--- src/rtl/bram_cipher_engine_pkg.sv ---
// Shared encodings for the BRAM cipher engine: cipher direction and controller states.
package bram_cipher_engine_pkg;

  localparam logic MODE_ENC = 1'b0;
  localparam logic MODE_DEC = 1'b1;

  typedef enum logic [2:0] {
    ST_IDLE,
    ST_KEY,
    ST_STREAM,
    ST_DRAIN,
    ST_DONE
  } state_t;

endpackage

--- src/rtl/bram_cipher_engine_mod_add_unit.sv ---
// Single registered modular add/subtract stage with a range check on the incoming byte.
module mod_add_unit
  import bram_cipher_engine_pkg::*;
#(
  parameter int DATA_W = 8,
  parameter int ADDR_W = 8
) (
  input  logic              clk,
  input  logic              rst_n,
  input  logic              vld,
  input  logic              mode,
  input  logic [DATA_W-1:0] d,
  input  logic [DATA_W-1:0] k,
  input  logic [DATA_W-1:0] mod,
  input  logic [ADDR_W-1:0] addr,
  output logic              wr,
  output logic [DATA_W-1:0] res,
  output logic [ADDR_W-1:0] wr_addr,
  output logic              range_err
);

  logic [DATA_W:0] sum;
  logic            in_range;

  // k is already reduced below mod, so one correction step is enough in both directions.
  always_comb begin
    sum = '0;
    if (mode == MODE_ENC) begin
      sum = {1'b0, d} + {1'b0, k};
      if (sum >= {1'b0, mod}) sum = sum - {1'b0, mod};
    end else begin
      sum = {1'b0, d} - {1'b0, k};
      if (sum[DATA_W]) sum = sum + {1'b0, mod};
    end
  end

  assign in_range = (d < mod);

  always_ff @(posedge clk or negedge rst_n) begin
    if (!rst_n) begin
      wr        <= 1'b0;
      res       <= '0;
      wr_addr   <= '0;
      range_err <= 1'b0;
    end else begin
      wr        <= vld;
      range_err <= vld & ~in_range;
      if (vld) begin
        res     <= in_range ? sum[DATA_W-1:0] : d;
        wr_addr <= addr;
      end
    end
  end

endmodule

--- src/rtl/bram_cipher_engine.sv ---
// Streams len bytes from a source BRAM through a modular-add cipher into a destination BRAM.
module bram_cipher_engine
  import bram_cipher_engine_pkg::*;
#(
  parameter int DATA_W = 8,
  parameter int ADDR_W = 8,
  parameter int RD_LAT = 1,
  parameter int LED_W  = 16
) (
  input  logic              CLK100MHZ,
  input  logic              reset,
  input  logic              start,
  input  logic              mode,
  input  logic [ADDR_W-1:0] len,
  input  logic [DATA_W-1:0] key,
  input  logic [DATA_W-1:0] mod,
  input  logic              key_valid,
  output logic              src_en,
  output logic [ADDR_W-1:0] src_addr,
  input  logic [DATA_W-1:0] src_dout,
  output logic              dst_en,
  output logic              dst_we,
  output logic [ADDR_W-1:0] dst_addr,
  output logic [DATA_W-1:0] dst_din,
  output logic              busy,
  output logic              done,
  output logic              err,
  output logic [LED_W-1:0]  led
);

  state_t            state;
  logic              mode_r;
  logic [ADDR_W-1:0] len_r;
  logic [DATA_W-1:0] k_r;
  logic [DATA_W-1:0] mod_r;
  logic              key_loaded;
  logic [ADDR_W:0]   wr_cnt;
  logic [RD_LAT-1:0] vld;
  logic [ADDR_W-1:0] addr_pipe [RD_LAT];
  logic [LED_W-1:0]  led_next;
  logic              unit_err;

  // Read-valid and address shift register, aligned with the source BRAM latency.
  always_ff @(posedge CLK100MHZ or negedge reset) begin
    if (!reset) begin
      vld[0]       <= 1'b0;
      addr_pipe[0] <= '0;
    end else begin
      vld[0]       <= src_en;
      addr_pipe[0] <= src_addr;
    end
  end

  generate
    for (genvar gi = 1; gi < RD_LAT; gi++) begin : g_rd_pipe
      always_ff @(posedge CLK100MHZ or negedge reset) begin
        if (!reset) begin
          vld[gi]       <= 1'b0;
          addr_pipe[gi] <= '0;
        end else begin
          vld[gi]       <= vld[gi-1];
          addr_pipe[gi] <= addr_pipe[gi-1];
        end
      end
    end
  endgenerate

  mod_add_unit #(.DATA_W(DATA_W), .ADDR_W(ADDR_W)) u_mod_add (
    .clk       (CLK100MHZ),
    .rst_n     (reset),
    .vld       (vld[RD_LAT-1]),
    .mode      (mode_r),
    .d         (src_dout),
    .k         (k_r),
    .mod       (mod_r),
    .addr      (addr_pipe[RD_LAT-1]),
    .wr        (dst_we),
    .res       (dst_din),
    .wr_addr   (dst_addr),
    .range_err (unit_err)
  );

  assign dst_en = dst_we;

  // Bar j lights once wr_cnt/len reaches (j+1)/LED_W; wr_cnt only grows, so bars never drop.
  generate
    for (genvar gi = 0; gi < LED_W; gi++) begin : g_led
      assign led_next[gi] = (32'(wr_cnt) * 32'(LED_W)) >= (32'(gi + 1) * 32'(len_r));
    end
  endgenerate

  always_ff @(posedge CLK100MHZ or negedge reset) begin
    if (!reset) begin
      state      <= ST_IDLE;
      src_en     <= 1'b0;
      src_addr   <= '0;
      busy       <= 1'b0;
      done       <= 1'b0;
      err        <= 1'b0;
      led        <= '0;
      mode_r     <= MODE_ENC;
      len_r      <= '0;
      k_r        <= '0;
      mod_r      <= '0;
      key_loaded <= 1'b0;
      wr_cnt     <= '0;
    end else begin
      done <= 1'b0;
      if (unit_err) err <= 1'b1;
      if (dst_we) wr_cnt <= wr_cnt + 1'b1;
      case (state)
        ST_IDLE: begin
          if (start) begin
            mode_r     <= mode;
            len_r      <= len;
            err        <= 1'b0;
            led        <= '0;
            busy       <= 1'b1;
            wr_cnt     <= '0;
            key_loaded <= 1'b0;
            state      <= ST_KEY;
          end
        end
        ST_KEY: begin
          if (!key_loaded) begin
            if (key_valid) begin
              if (mod == '0 || len_r == '0) begin
                err   <= 1'b1;
                done  <= 1'b1;
                busy  <= 1'b0;
                led   <= '1;
                state <= ST_DONE;
              end else begin
                k_r        <= key;
                mod_r      <= mod;
                key_loaded <= 1'b1;
              end
            end
          end else if (k_r >= mod_r) begin
            k_r <= k_r - mod_r;
          end else begin
            src_en   <= 1'b1;
            src_addr <= '0;
            state    <= ST_STREAM;
          end
        end
        ST_STREAM: begin
          led <= led_next;
          if (src_addr == len_r - 1'b1) begin
            src_en <= 1'b0;
            state  <= ST_DRAIN;
          end else begin
            src_addr <= src_addr + 1'b1;
          end
        end
        ST_DRAIN: begin
          led <= led_next;
          if (vld == '0 && !dst_we) begin
            done  <= 1'b1;
            busy  <= 1'b0;
            led   <= '1;
            state <= ST_DONE;
          end
        end
        default: state <= ST_IDLE;
      endcase
    end
  end

endmodule
--- config.mk ---
export PLATFORM = asap7
export DESIGN_NAME = bram_cipher_engine
export DESIGN_NICKNAME = d
export VERILOG_FILES = /design/src/rtl/bram_cipher_engine_pkg.sv /design/src/rtl/bram_cipher_engine_mod_add_unit.sv /design/src/rtl/bram_cipher_engine.sv
export SDC_FILE = /design/constraint.sdc
export NUM_CORES = 1
export LEC_CHECK = 0
export ABC_AREA = 1
export BUFFER_PORTS_ARGS = -buffer_cell BUFx2_ASAP7_75t_R
export CAP_MARGIN = 5
export CORE_MARGIN = 1
export CORE_UTILIZATION = 55
export CORNER = BC
export CTS_CLUSTER_DIAMETER = 20
export DETAILED_ROUTE_END_ITERATION = 8
export PLACE_DENSITY_LB_ADDON = 0.05
export SETUP_SLACK_MARGIN = 15.0
export SYNTH_ARGS = -nofsm -noshare
export SYNTH_HDL_FRONTEND = slang
export SYNTH_SLANG_ARGS = --single-unit
--- constraint.sdc ---
# times in ps, capacitances in fF
create_clock -name CLK100MHZ -period 629 [get_ports CLK100MHZ]
set_input_delay 31.45 -clock CLK100MHZ [delete_from_list [all_inputs] [get_ports CLK100MHZ]]
set_output_delay 31.45 -clock CLK100MHZ [all_outputs]
set_load 0.5 [all_outputs]
--- asap7_excerpts/config.mk ---
# From asap7/config.mk (excerpt)
# The design's config.mk overrides what is set with ?=.
export DONT_USE_CELLS          = *x1p*_ASAP7* *xp*_ASAP7*
export DONT_USE_CELLS          += SDF* ICG*
export IO_PLACER_H             ?= M4
export IO_PLACER_V             ?= M5
export PLACE_DENSITY ?= 0.60
export MIN_ROUTING_LAYER       ?= M2
export MIN_CLK_ROUTING_LAYER   ?= M4
export MAX_ROUTING_LAYER       ?= M7
--- asap7_excerpts/tech.lef ---
# From asap7/lef/asap7_tech_1x_201209.lef (excerpt)
LAYER M1
  TYPE ROUTING ;
  DIRECTION VERTICAL ;
  PITCH 0.036 ;
  WIDTH 0.018 ;
END M1
LAYER M2
  TYPE ROUTING ;
  DIRECTION HORIZONTAL ;
  WIDTH 0.018 ;
  PITCH 0.045 0.036 ;
END M2
LAYER M3
  TYPE ROUTING ;
  DIRECTION VERTICAL ;
  PITCH 0.036 ;
  WIDTH 0.018 ;
END M3
LAYER M4
  TYPE ROUTING ;
  DIRECTION HORIZONTAL ;
  PITCH 0.048 ;
  WIDTH 0.024 ;
END M4
LAYER M5
  TYPE ROUTING ;
  DIRECTION VERTICAL ;
  PITCH 0.048 ;
  WIDTH 0.024 ;
END M5
LAYER M6
  TYPE ROUTING ;
  DIRECTION HORIZONTAL ;
  PITCH 0.064 ;
  WIDTH 0.032 ;
END M6
LAYER M7
  TYPE ROUTING ;
  DIRECTION VERTICAL ;
  PITCH 0.064 ;
  WIDTH 0.032 ;
  TYPE ROUTING ;
  DIRECTION VERTICAL ;
END M7
# From asap7/lef/asap7sc7p5t_28_R_1x_220121a.lef (excerpt)
SITE asap7sc7p5t
  CLASS CORE ;
  SIZE 0.054 BY 0.270 ;
END asap7sc7p5t
--- asap7_excerpts/setRC.tcl ---
# From asap7/setRC.tcl (excerpt)
# kohm/um and fF/um, for estimates until the routed wires are extracted.
set_layer_rc -layer M2 -resistance 4.62311E-02 -capacitance 1.84542E-01
set_layer_rc -layer M3 -resistance 3.63251E-02 -capacitance 1.53955E-01
set_layer_rc -layer M4 -resistance 2.03083E-02 -capacitance 1.89434E-01
set_layer_rc -layer M5 -resistance 1.93005E-02 -capacitance 1.71593E-01
set_layer_rc -layer M6 -resistance 1.18619E-02 -capacitance 1.76146E-01
set_layer_rc -layer M7 -resistance 1.25311E-02 -capacitance 1.47030E-01
set_wire_rc -signal -resistance 3.23151E-02 -capacitance 1.73323E-01
set_wire_rc -clock -resistance 5.13971E-02 -capacitance 1.44549E-01
--- asap7_excerpts/cells.lib ---
/* Excerpt of the cell library that the flow read, with its values unchanged. It holds, for a
   selection of cell families, the type with the most instances after synthesis. It also covers part
   of the worst setup path after layout. Some of that path's arcs have their delay table, with only
   the index points near the path's slews and loads. Where several tables fit an arc's edges, the
   slowest sets its delay; tables that set no delay on this path are left out. The other tables are
   samples, cut to their first index points. Units and nominal conditions, the same in each file,
   are given once. Other cells, attributes and tables are omitted. */
/* asap7/lib/NLDM/asap7sc7p5t_AO_RVT_FF_nldm_211120.lib.gz */
library (asap7sc7p5t_AO_RVT_FF_nldm_211120) {
  delay_model : table_lookup;
  capacitive_load_unit (1,ff);
  leakage_power_unit : "1pW";
  time_unit : "1ps";
  voltage_unit : "1V";
  input_threshold_pct_fall : 50;
  input_threshold_pct_rise : 50;
  nom_temperature : 0;
  nom_voltage : 0.77;
  output_threshold_pct_fall : 50;
  output_threshold_pct_rise : 50;
  slew_lower_threshold_pct_fall : 10;
  slew_lower_threshold_pct_rise : 10;
  slew_upper_threshold_pct_fall : 90;
  slew_upper_threshold_pct_rise : 90;
  operating_conditions (PVT_0P77V_0C) {
    process : 1;
    temperature : 0;
    voltage : 0.77;
  }
  lu_table_template (delay_template_7x7_x1) {
    variable_1 : input_net_transition;
    variable_2 : total_output_net_capacitance;
  }
  cell (AO21x1_ASAP7_75t_R) {
    area : 0.08748;
    leakage_power () {
      value : 82.0151;
    }
    pin (Y) {
      direction : output;
      function : "(A1 * A2) + (B)";
      timing () {
        related_pin : "A2";
        timing_sense : positive_unate;
        timing_type : combinational;
        cell_fall (delay_template_7x7_x1) {
          index_1 ("20, 40");
          index_2 ("1.44, 2.88");
          values ( \
            "19.6835, 23.4778", \
            "23.4258, 27.2584" \
          );
        }
      }
    }
    pin (A1) {
      direction : input;
      capacitance : 0.620008;
    }
    pin (A2) {
      direction : input;
      capacitance : 0.634173;
    }
    pin (B) {
      direction : input;
      capacitance : 0.634463;
    }
  }
}
/* asap7/lib/NLDM/asap7sc7p5t_INVBUF_RVT_FF_nldm_220122.lib.gz */
library (asap7sc7p5t_INVBUF_RVT_FF_nldm_211120) {
  lu_table_template (delay_template_7x7_x1) {
    variable_1 : input_net_transition;
    variable_2 : total_output_net_capacitance;
  }
  cell (INVx1_ASAP7_75t_R) {
    area : 0.04374;
    leakage_power () {
      value : 32.6162;
    }
    pin (Y) {
      direction : output;
      function : "!A";
      timing () {
        related_pin : "A";
        timing_sense : negative_unate;
        timing_type : combinational;
        cell_rise (delay_template_7x7_x1) {
          index_1 ("20, 40, 80");
          index_2 ("1.44, 2.88");
          values ( \
            "11.5546, 16.0743", \
            "15.3862, 21.4407", \
            "20.7902, 28.861" \
          );
        }
      }
    }
    pin (A) {
      direction : input;
      capacitance : 0.683716;
    }
  }
}
/* asap7/lib/NLDM/asap7sc7p5t_OA_RVT_FF_nldm_211120.lib.gz */
library (asap7sc7p5t_OA_RVT_FF_nldm_211120) {
  lu_table_template (delay_template_7x7_x1) {
    variable_1 : input_net_transition;
    variable_2 : total_output_net_capacitance;
  }
  cell (OAI21x1_ASAP7_75t_R) {
    area : 0.11664;
    pin (Y) {
      direction : output;
      function : "(!A1 * !A2) + (!B)";
      timing () {
        related_pin : "A2";
        timing_sense : negative_unate;
        timing_type : combinational;
        cell_rise (delay_template_7x7_x1) {
          index_1 ("10, 20, 40");
          index_2 ("0.72, 1.44, 2.88");
          values ( \
            "8.79694, 10.7015, 14.4116", \
            "10.6223, 12.7978, 16.8088", \
            "13.2696, 15.9262, 20.5735" \
          );
        }
      }
    }
    pin (A1) {
      direction : input;
      capacitance : 1.23921;
    }
    pin (A2) {
      direction : input;
      capacitance : 1.07892;
    }
    pin (B) {
      direction : input;
      capacitance : 1.37889;
    }
  }
}
/* asap7/lib/NLDM/asap7sc7p5t_SIMPLE_RVT_FF_nldm_211120.lib.gz */
library (asap7sc7p5t_SIMPLE_RVT_FF_nldm_250407) {
  lu_table_template (delay_template_7x7) {
    variable_1 : input_net_transition;
    variable_2 : total_output_net_capacitance;
  }
  power_lut_template (power_template_7x7) {
    variable_1 : input_transition_time;
    variable_2 : total_output_net_capacitance;
  }
  cell (FAx1_ASAP7_75t_R) {
    area : 0.20412;
    pin (CON) {
      direction : output;
      function : "(!A * !B) + (!A * !CI) + (!B * !CI)";
      timing () {
        related_pin : "B";
        timing_sense : negative_unate;
        timing_type : combinational;
        when : "(!A * CI)";
        cell_rise (delay_template_7x7) {
          index_1 ("20, 40, 80");
          index_2 ("0.72, 1.44, 2.88");
          values ( \
            "19.2649, 23.1567, 30.7468", \
            "24.4961, 29.095, 36.9912", \
            "31.6941, 37.6216, 47.7828" \
          );
        }
      }
    }
    pin (SN) {
      direction : output;
      function : "(A * B * !CI) + (A * !B * CI) + (!A * B * CI) + (!A * !B * !CI)";
    }
    pin (A) {
      direction : input;
      capacitance : 2.04328;
    }
    pin (B) {
      direction : input;
      capacitance : 2.24198;
    }
    pin (CI) {
      direction : input;
      capacitance : 1.65129;
    }
  }
  cell (NAND2x1_ASAP7_75t_R) {
    area : 0.08748;
    cell_leakage_power : 73.0228;
    leakage_power () {
      value : 73.0228;
    }
    pin (Y) {
      direction : output;
      function : "(!A) + (!B)";
      timing () {
        related_pin : "B";
        timing_sense : negative_unate;
        timing_type : combinational;
        cell_fall (delay_template_7x7) {
          index_1 ("20, 40");
          index_2 ("0.72, 1.44, 2.88, 5.76");
          values ( \
            "7.52647, 9.95867, 13.8238, 19.9753", \
            "9.01385, 12.2779, 17.3905, 25.3686" \
          );
        }
      }
      internal_power () {
        related_pin : "B";
        rise_power (power_template_7x7) {
          index_1 ("5, 10, 20");
          index_2 ("0.72, 1.44, 2.88");
          values ( \
            "0.258992, 0.283162, 0.305277", \
            "0.236216, 0.257186, 0.281577", \
            "0.228164, 0.240709, 0.257539" \
          );
        }
      }
    }
    pin (A) {
      direction : input;
      capacitance : 1.07898;
    }
    pin (B) {
      direction : input;
      capacitance : 1.08055;
    }
  }
  cell (NOR2x1_ASAP7_75t_R) {
    area : 0.08748;
    cell_leakage_power : 45.8729;
    leakage_power () {
      value : 45.8729;
    }
    pin (Y) {
      direction : output;
      function : "(!A * !B)";
    }
    pin (A) {
      direction : input;
      capacitance : 1.08944;
    }
    pin (B) {
      direction : input;
      capacitance : 1.10419;
    }
  }
  cell (XNOR2x2_ASAP7_75t_R) {
    area : 0.16038;
    pin (Y) {
      direction : output;
      function : "(A * B) + (!A * !B)";
      timing () {
        related_pin : "B";
        timing_sense : negative_unate;
        timing_type : combinational;
        when : "!A";
        cell_fall (delay_template_7x7) {
          index_1 ("5, 10, 20");
          index_2 ("1.44, 2.88");
          values ( \
            "24.56, 27.1547", \
            "25.7601, 28.3497", \
            "27.6704, 30.2613" \
          );
        }
      }
    }
    pin (A) {
      direction : input;
      capacitance : 1.08224;
    }
    pin (B) {
      direction : input;
      capacitance : 1.01434;
    }
  }
}
/* asap7/lib/NLDM/asap7sc7p5t_SEQ_RVT_FF_nldm_220123.lib */
library (asap7sc7p5t_SEQ_RVT_FF_nldm_220123) {
  lu_table_template (delay_template_7x7) {
    variable_1 : input_net_transition;
    variable_2 : total_output_net_capacitance;
  }
  power_lut_template (passive_power_template_7x1) {
    variable_1 : input_transition_time;
  }
  cell (DFFASRHQNx1_ASAP7_75t_R) {
    area : 0.37908;
    leakage_power () {
      value : 190.671;
    }
    pin (QN) {
      direction : output;
      function : "IQN";
      timing () {
        related_pin : "CLK";
        timing_sense : non_unate;
        timing_type : rising_edge;
        cell_fall (delay_template_7x7) {
          index_1 ("10, 20, 40");
          index_2 ("2.88, 5.76, 11.52");
          values ( \
            "48.2945, 57.9249, 73.4601", \
            "51.0991, 60.73, 76.2625", \
            "55.2367, 64.8754, 80.4174" \
          );
        }
      }
    }
    pin (CLK) {
      direction : input;
      capacitance : 0.503152;
      internal_power () {
        when : "(!D * !RESETN * !SETN * !QN)";
        rise_power (passive_power_template_7x1) {
          index_1 ("5, 10");
          values ( \
            "0.3345, 0.32966" \
          );
        }
      }
    }
    pin (D) {
      direction : input;
      capacitance : 0.623429;
    }
    pin (RESETN) {
      direction : input;
      capacitance : 0.802909;
    }
    pin (SETN) {
      direction : input;
      capacitance : 1.16446;
    }
    ff (IQN,IQNN) {
      clear : "!SETN";
      clocked_on : "CLK";
      next_state : "!D";
      preset : "!RESETN";
    }
  }
}
* Yosys cells after proc, flatten, opt, wreduce, memory -nomap -nowiden
Cells that the tools add are included.
** Word-level totals
- Word-level logic and storage cells :: 155
- Register bits after elaboration :: 93
- Input port bits :: 37
** Cells by class
- Reductions and logical operators :: 20
- Add/subtract/negate cells :: 8
- Eq/ne operators :: 18
- Mux-type cells :: 55
- Bitwise logic cells :: 5
- Order comparisons :: 19
- Multipliers :: 11
** Operators by type and width (number)
- 13-bit by 12-bit >= comparator with 1-bit output :: 8
- 8-bit 2-to-1 mux :: 11
- 16-bit 2-to-1 mux :: 5
- 16-bit one-hot mux with 4 select lines :: 1
- 13-bit by 11-bit >= comparator with 1-bit output :: 4
- 4-bit by 8-bit multiplier with 12-bit output, first input constant :: 4
- 3-bit by 8-bit multiplier with 11-bit output, first input constant :: 4
- 2-bit by 8-bit multiplier with 10-bit output, first input constant :: 3
- 9-bit 2-to-1 mux :: 3
- 13-bit by 10-bit >= comparator with 1-bit output :: 2
- 1-bit 2-to-1 mux :: 21
- 3-bit 2-to-1 mux :: 7
- 2-bit inequality test, second input constant :: 10
- 8-bit logical NOT :: 2
- 8-bit one-hot mux with 2 select lines :: 1
- 4-bit AND reduction :: 4
- 8-bit subtractor :: 2
- 13-bit by 8-bit >= comparator with 1-bit output :: 1
- 13-bit by 9-bit >= comparator with 1-bit output :: 1
- 3-bit one-hot mux with 4 select lines :: 1
- 6-bit AND reduction :: 2
- 8-bit by 8-bit adder with 9-bit output :: 1
- 9-bit by 1-bit adder with 9-bit output, second input constant :: 1
- 9-bit by 8-bit >= comparator with 1-bit output :: 1
- 24 further kinds :: 36

* Depth between registers and ports, before layout
- Depth after elaboration :: 6
- Gate-level depth with buffers :: 21
- Depth with buffers taken out :: 21

* Hierarchy
Synthesis repeated with hierarchy kept, for this count alone.
** Unflattened totals
- Cells, all modules :: 1396
- Area total of the unflattened synthesis :: 163.806 um2
** By module, submodules not included
- bram_cipher_engine :: times used 1, sequential area each 28.431 um2, cells an instance 1051, area an instance 123.799 um2
- mod_add_unit :: times used 1, sequential area each 6.823 um2, cells an instance 345, area an instance 40.008 um2

* Least setup slack after synthesis
OpenSTA, ideal clock, no wires.
- Path kind :: register -> register
- From :: register k_r[0]
- To :: register u_mod_add.res[0]
- Period minus slack after synthesis :: 450.2 ps
- Library setup time :: 15.3 ps
- Required time :: 613.7 ps
- Arrival :: 434.9 ps
- Stages on the path, launching flop included :: 22
- Setup slack :: 178.8 ps
- Path through :: DFFASRHQNx1 > INVx1 > NAND2x1 > FAx1 > INVx1 > FAx1 > INVx1 > FAx1 > FAx1 > FAx1 > FAx1 > INVx1 > FAx1 > XNOR2x2 > AO21x1 > AO21x1 > NOR2x1 > OR3x1 > XNOR2x2 > NOR2x1 > AOI21x1 > OAI21x1
** On the way
- Word-level cells in the longest chain between the ends :: 5
** RTL lines
- from (decl) :: line bram_cipher_engine.sv:34 : logic [DATA_W-1:0] k_r;
- from (signal assigned) :: line bram_cipher_engine.sv:134 : k_r <= key;
- from (signal assigned) :: line bram_cipher_engine.sv:140 : k_r <= k_r - mod_r;
- 8-bit by 8-bit adder with 9-bit output / 8-bit by 8-bit subtractor with 9-bit output (equally long branches) :: line bram_cipher_engine_mod_add_unit.sv:29, bram_cipher_engine_mod_add_unit.sv:32
- 8-bit subtractor, or another cell as far along :: line bram_cipher_engine_mod_add_unit.sv:30 : if (sum >= {1'b0, mod}) sum = sum - {1'b0, mod};
- 8-bit 2-to-1 mux, on equally long branches :: line bram_cipher_engine_mod_add_unit.sv:30, bram_cipher_engine_mod_add_unit.sv:33
- 8-bit 2-to-1 mux * :: line bram_cipher_engine_mod_add_unit.sv:28 : if (mode == MODE_ENC) begin
- 8-bit 2-to-1 mux * :: line bram_cipher_engine_mod_add_unit.sv:49 : res <= in_range ? sum[DATA_W-1:0] : d;
- to (signal assigned) :: line bram_cipher_engine_mod_add_unit.sv:49
- to (decl) :: line bram_cipher_engine_mod_add_unit.sv:17 : output logic [DATA_W-1:0] res,
Every way passes the cells marked *; elsewhere a longest branch is shown, timed or not.
A chain may end at the register's enable or synchronous reset.

* Final worst setup path
Same ends and word-level chain as after synthesis.

* Cells and area after synthesis, for the excerpt's cell types
** Cells by type
- INVx1 :: number 196, area 8.573 um2
- NAND2x1 :: number 110, area 9.623 um2
- NOR2x1 :: number 109, area 9.535 um2
- AO21x1 :: number 101, area 8.835 um2
- DFFASRHQNx1 :: number 93, area 35.254 um2
- OAI21x1 :: number 73, area 8.515 um2
- FAx1 :: number 57, area 11.635 um2
- XNOR2x2 :: number 16, area 2.566 um2
- other types (32) :: number 441, area 51.365 um2
- all cells :: number 1196, area 145.902 um2

* Worst setup path after layout, arc by arc
With extracted wires. A load is pins plus wire; the timer also models wire resistance, so a delay can differ from the table's value at that load.
** Launch
- Path kind :: register -> register
- Launch clock arrival :: 50.6 ps
** Arc by arc
- DFFASRHQNx1 :: timing arc CLK to QN, transitions rise to fall, wire delay to the input 0.0 ps, input slew 23.0 ps, load capacitance 5.25 fF, cell delay 59.4 ps, output arrival 110.0 ps
- INVx1 :: timing arc A to Y, transitions fall to rise, wire delay to the input 0.2 ps, input slew 39.8 ps, load capacitance 2.51 fF, cell delay 19.7 ps, output arrival 129.9 ps
- NAND2x1 :: timing arc B to Y, transitions rise to fall, wire delay to the input 0.3 ps, input slew 25.0 ps, load capacitance 1.84 fF, cell delay 11.6 ps, output arrival 141.9 ps
- FAx1 :: timing arc CI to CON, transitions fall to rise, wire delay to the input 0.2 ps, input slew 15.5 ps, load capacitance 0.85 fF, cell delay 17.3 ps, output arrival 159.3 ps
- INVx1 :: timing arc A to Y, transitions rise to fall, wire delay to the input 0.1 ps, input slew 35.1 ps, load capacitance 1.75 fF, cell delay 13.4 ps, output arrival 172.8 ps
- FAx1 :: timing arc CI to CON, transitions fall to rise, wire delay to the input 0.2 ps, input slew 17.1 ps, load capacitance 0.71 fF, cell delay 17.0 ps, output arrival 190.0 ps
- INVx1 :: timing arc A to Y, transitions rise to fall, wire delay to the input 0.0 ps, input slew 34.4 ps, load capacitance 1.68 fF, cell delay 13.1 ps, output arrival 203.1 ps
- FAx1 :: timing arc CI to SN, transitions fall to fall, wire delay to the input 0.1 ps, input slew 16.5 ps, load capacitance 3.07 fF, cell delay 59.0 ps, output arrival 262.2 ps
- FAx1 :: timing arc B to CON, transitions fall to rise, wire delay to the input 0.1 ps, input slew 63.8 ps, load capacitance 0.72 fF, cell delay 28.8 ps, output arrival 291.1 ps
- INVx1 :: timing arc A to Y, transitions rise to fall, wire delay to the input 0.0 ps, input slew 35.9 ps, load capacitance 1.71 fF, cell delay 13.4 ps, output arrival 304.5 ps
- FAx1 :: timing arc CI to CON, transitions fall to rise, wire delay to the input 0.1 ps, input slew 16.9 ps, load capacitance 0.71 fF, cell delay 17.0 ps, output arrival 321.6 ps
- INVx1 :: timing arc A to Y, transitions rise to fall, wire delay to the input 0.0 ps, input slew 28.1 ps, load capacitance 1.69 fF, cell delay 12.1 ps, output arrival 333.7 ps
- FAx1 :: timing arc CI to CON, transitions fall to rise, wire delay to the input 0.1 ps, input slew 15.2 ps, load capacitance 1.67 fF, cell delay 21.6 ps, output arrival 355.4 ps
- FAx1 :: timing arc CI to CON, transitions rise to fall, wire delay to the input 0.1 ps, input slew 45.2 ps, load capacitance 1.99 fF, cell delay 27.0 ps, output arrival 382.5 ps
- AO21x1 :: timing arc A2 to Y, transitions fall to fall, wire delay to the input 0.1 ps, input slew 38.7 ps, load capacitance 1.87 fF, cell delay 24.3 ps, output arrival 406.9 ps
- AO21x1 :: timing arc B to Y, transitions fall to fall, wire delay to the input 0.1 ps, input slew 13.5 ps, load capacitance 2.55 fF, cell delay 21.9 ps, output arrival 428.8 ps
- NOR2x1 :: timing arc B to Y, transitions fall to rise, wire delay to the input 0.2 ps, input slew 17.2 ps, load capacitance 4.17 fF, cell delay 18.6 ps, output arrival 447.6 ps
- OR3x1 :: timing arc A to Y, transitions rise to rise, wire delay to the input 0.7 ps, input slew 30.8 ps, load capacitance 1.08 fF, cell delay 15.6 ps, output arrival 463.9 ps
- XNOR2x2 :: timing arc B to Y, transitions rise to fall, wire delay to the input 0.1 ps, input slew 9.5 ps, load capacitance 1.11 fF, cell delay 25.0 ps, output arrival 489.0 ps
- NOR2x1 :: timing arc A to Y, transitions fall to rise, wire delay to the input 0.0 ps, input slew 7.6 ps, load capacitance 1.29 fF, cell delay 9.0 ps, output arrival 498.0 ps
- AOI21x1 :: timing arc B to Y, transitions rise to fall, wire delay to the input 0.1 ps, input slew 23.2 ps, load capacitance 1.15 fF, cell delay 9.8 ps, output arrival 508.0 ps
- OAI21x1 :: timing arc A2 to Y, transitions fall to rise, wire delay to the input 0.1 ps, input slew 20.1 ps, load capacitance 0.76 fF, cell delay 10.7 ps, output arrival 518.8 ps
** End of the path
- Arrival :: 518.8 ps
- Required time :: 666.3 ps
- Setup slack :: 147.4 ps

==> impl_metrics.toml <==
[sta]
hold_viol_final = 0
setup_viol = 0
skew_ps = 4.37
maxSlewViolCount = 0
min_period_ps = 482
fmax_mhz = 2080
fin_setup_tns_ps = 0
rsz0062_at_grt = "no"
period_share = 0.766
worst_pin_slew_ps = 210
fin_hold_ws_ps = 2.40
relSlewSlack = 0.342

[clock_network]
htree_levels = 3
cts_sinks = 93
cts_hold_buf = 16
path_clk_slew_ps = 23
cts_max_path_buffers = 2
cts_resized = 0
cts_buffers = 9
cts_tree = "built"
root_buffer = "BUFx4"
cts_setup_buffers = 0
insertion_delay_ps = 52

[routing]
wirelength_mm = 2.94
drt_iter0_markers = 292
firstDrtPassIters = 4
drtAntennaViolNets = 0
wl_per_cell_um = 2.00
drc_errors = 0
routed_via_density = 7.08
num_vias = 10442

[placed_design]
dpl_cell_area_um2 = 155
dp.cells = 1441
dp.final_hpwl_mm = 2.35
gp_congestion = 0.584
port_buffers = 82

[global_routing]
grtUsagem3 = 0.203
grt_pass1_wl_mm = 4.78
grt_max_degree = 48
grt_most_used_layer = "M2"
grt_pass1_vias = 9485
grt_usage = 0.108
overflow = 0
use_m4 = 0.0264
use_m2 = 0.284

[cells_and_area]
drive_gt1_frac = 0.245
multiInputGateArea_um2 = 96.7
regArea_um2 = 35.3
syn_to_final_growth_pct = 9.08
fin_area_um2 = 159
final_cell_mix = "INVx1, NAND2x1, NOR2x1"
nets = 1443
final_common_cell = "INVx1"
n_antenna_cell = 0
n_fill_cell = 1533
final_cells = 1474

[min_path]
hold_depth = 3
hold_path.class = "in -> reg"
hp-start = "len[7]"
hold_path_end = "len_r[7]"

[worst_setup_path]
start_kind = "flop"
required_ps = 666
timing.rr.end = "u_mod_add.res[0]"
worst-setup-path-type = "reg -> reg"
crit_arrival_ps = 519
r2r_cells = 21
cp-end-kind = "flop"
worst-r2r-setup-slack_ps = 147
rr_startpoint = "k_r[0]"
path_max_fanout = 7

[logic_synthesis]
seq_area_frac_synth = 0.242
synth_cell_types = 40
yosysWarnings = 1
syn_area_um2 = 146
ys_ff_latch = 93
avgSynthCellArea_um2 = 0.122
synth_cells = 1196

[floorplan]
placementRows = 60
coreArea_um2 = 263
dieArea_um2 = 334
die_w_um = 18.3
start_util = 0.554
ios = 83
die_h_um = 18.3

[run]
max_cap_viol_count = 0

[status]
status = "completed"
## critical path, stage by stage (launching register included)
cell and delay (ps):
DFFASRHQNx1 59, INVx1 20, NAND2x1 12, FAx1 17
INVx1 13, FAx1 17, INVx1 13, FAx1 59
FAx1 29, INVx1 13, FAx1 17, INVx1 12
FAx1 22, FAx1 27, AO21x1 24, AO21x1 22
NOR2x1 19, OR3x1 16, XNOR2x2 25, NOR2x1 9
AOI21x1 10, OAI21x1 11
## cell usage after synthesis
cell         number  area share
NAND3x1           3      0.0033
NOR3x1            1      0.0011
OR3x1             5      0.0030
XNOR2x2          16       0.018
BUFx2            48       0.024
AND3x1           40       0.024
NOR2x1          109       0.065
AND2x2           46       0.028
AO221x1          13       0.013
INVx1           196       0.059
XOR2x2           52       0.057
DFFASRHQNx1      93        0.24
OAI21x1          73       0.058
OA22x2           12       0.012
OAI22x1          13       0.013
BUFx3             2      0.0012
AOI211x1          2      0.0024
NAND2x2           2      0.0020
AOI221x1          5      0.0070
MAJx2            15       0.013
NAND2x1         110       0.066
NOR2x2            5      0.0050
AND5x2            1      0.0020
INVx3             1     0.00050
AO22x1           23       0.021
NAND3x2           1      0.0020
OR5x1             3      0.0024
TIEHIx1           1     0.00030
AOI22x1          23       0.023
OR2x2             6      0.0036
OR4x1             3      0.0021
INVx2             8      0.0032
OA211x2           5      0.0040
BUFx6f            7      0.0070
OA21x2           38       0.027
AOI21x1          52       0.042
FAx1             57       0.080
AO32x1            4      0.0032
AO21x1          101       0.061
BUFx4f            1     0.00080
## cells by family after synthesis
| logic type | Yosys count | synth area share |
|---|---|---|
| buf+inv | 263 | 0.0954 |
| xor+xnor | 68 | 0.0747 |
| fa+ha+maj | 72 | 0.0932 |
| compound gates | 364 | 0.285 |
| other cells | 1 | 0.000300 |
| simple gates | 335 | 0.209 |
| flops | 93 | 0.242 |
## metrics by stage
step                worst slack (ps)  utilization
global placement                 157        0.590
global route                     124        0.604
detailed placement               148        0.590
finish                           147        0.604
CTS                              145        0.604
floorplan                        179            -
## routing by layer
| layer | routed length [um] | share of wire |
|---|---|---|
| M7 | 0 | 0 |
| M6 | 0 | 0 |
| M5 | 61 | 0.021 |
| M4 | 299 | 0.10 |
| M3 | 1370 | 0.46 |
| M2 | 1220 | 0.41 |
## layout make-up
type                            instances  share of cell area
Multi-Input combinational cell        839               0.607
Sequential cell                        93               0.222
Inverter                              205              0.0573
Timing Repair Buffer                  108              0.0503
Tie cell                               93              0.0256
Tap cell                              120              0.0220
Clock inverter                          7              0.0102
Clock buffer                            9             0.00577
## sequential cells by signal, indices dropped and copies added (netlist names)
name	count
addr_pipe	8
busy	1
done	1
err	1
k_r	8
key_loaded	1
led	16
len_r	8
mod_r	8
mode_r	1
src_addr	8
src_en	1
state	3
u_mod_add.range_err	1
u_mod_add.res	8
u_mod_add.wr	1
u_mod_add.wr_addr	8
vld	1
wr_cnt	9
## worst max path at each step
stage,start,to,slack [ps],depth (start not counted)
finish,k_r[0],u_mod_add.res[0],147,21
global route,k_r[0],u_mod_add.res[0],124,21
CTS,k_r[0],u_mod_add.res[0],145,21
detailed placement,k_r[0],u_mod_add.res[0],148,21
global placement,k_r[0],u_mod_add.res[0],157,21
floorplan,k_r[0],u_mod_add.res[0],179,21
Power is not shown: default switching activity piles up to over one toggle a cycle in this logic, so the estimate is an artifact.
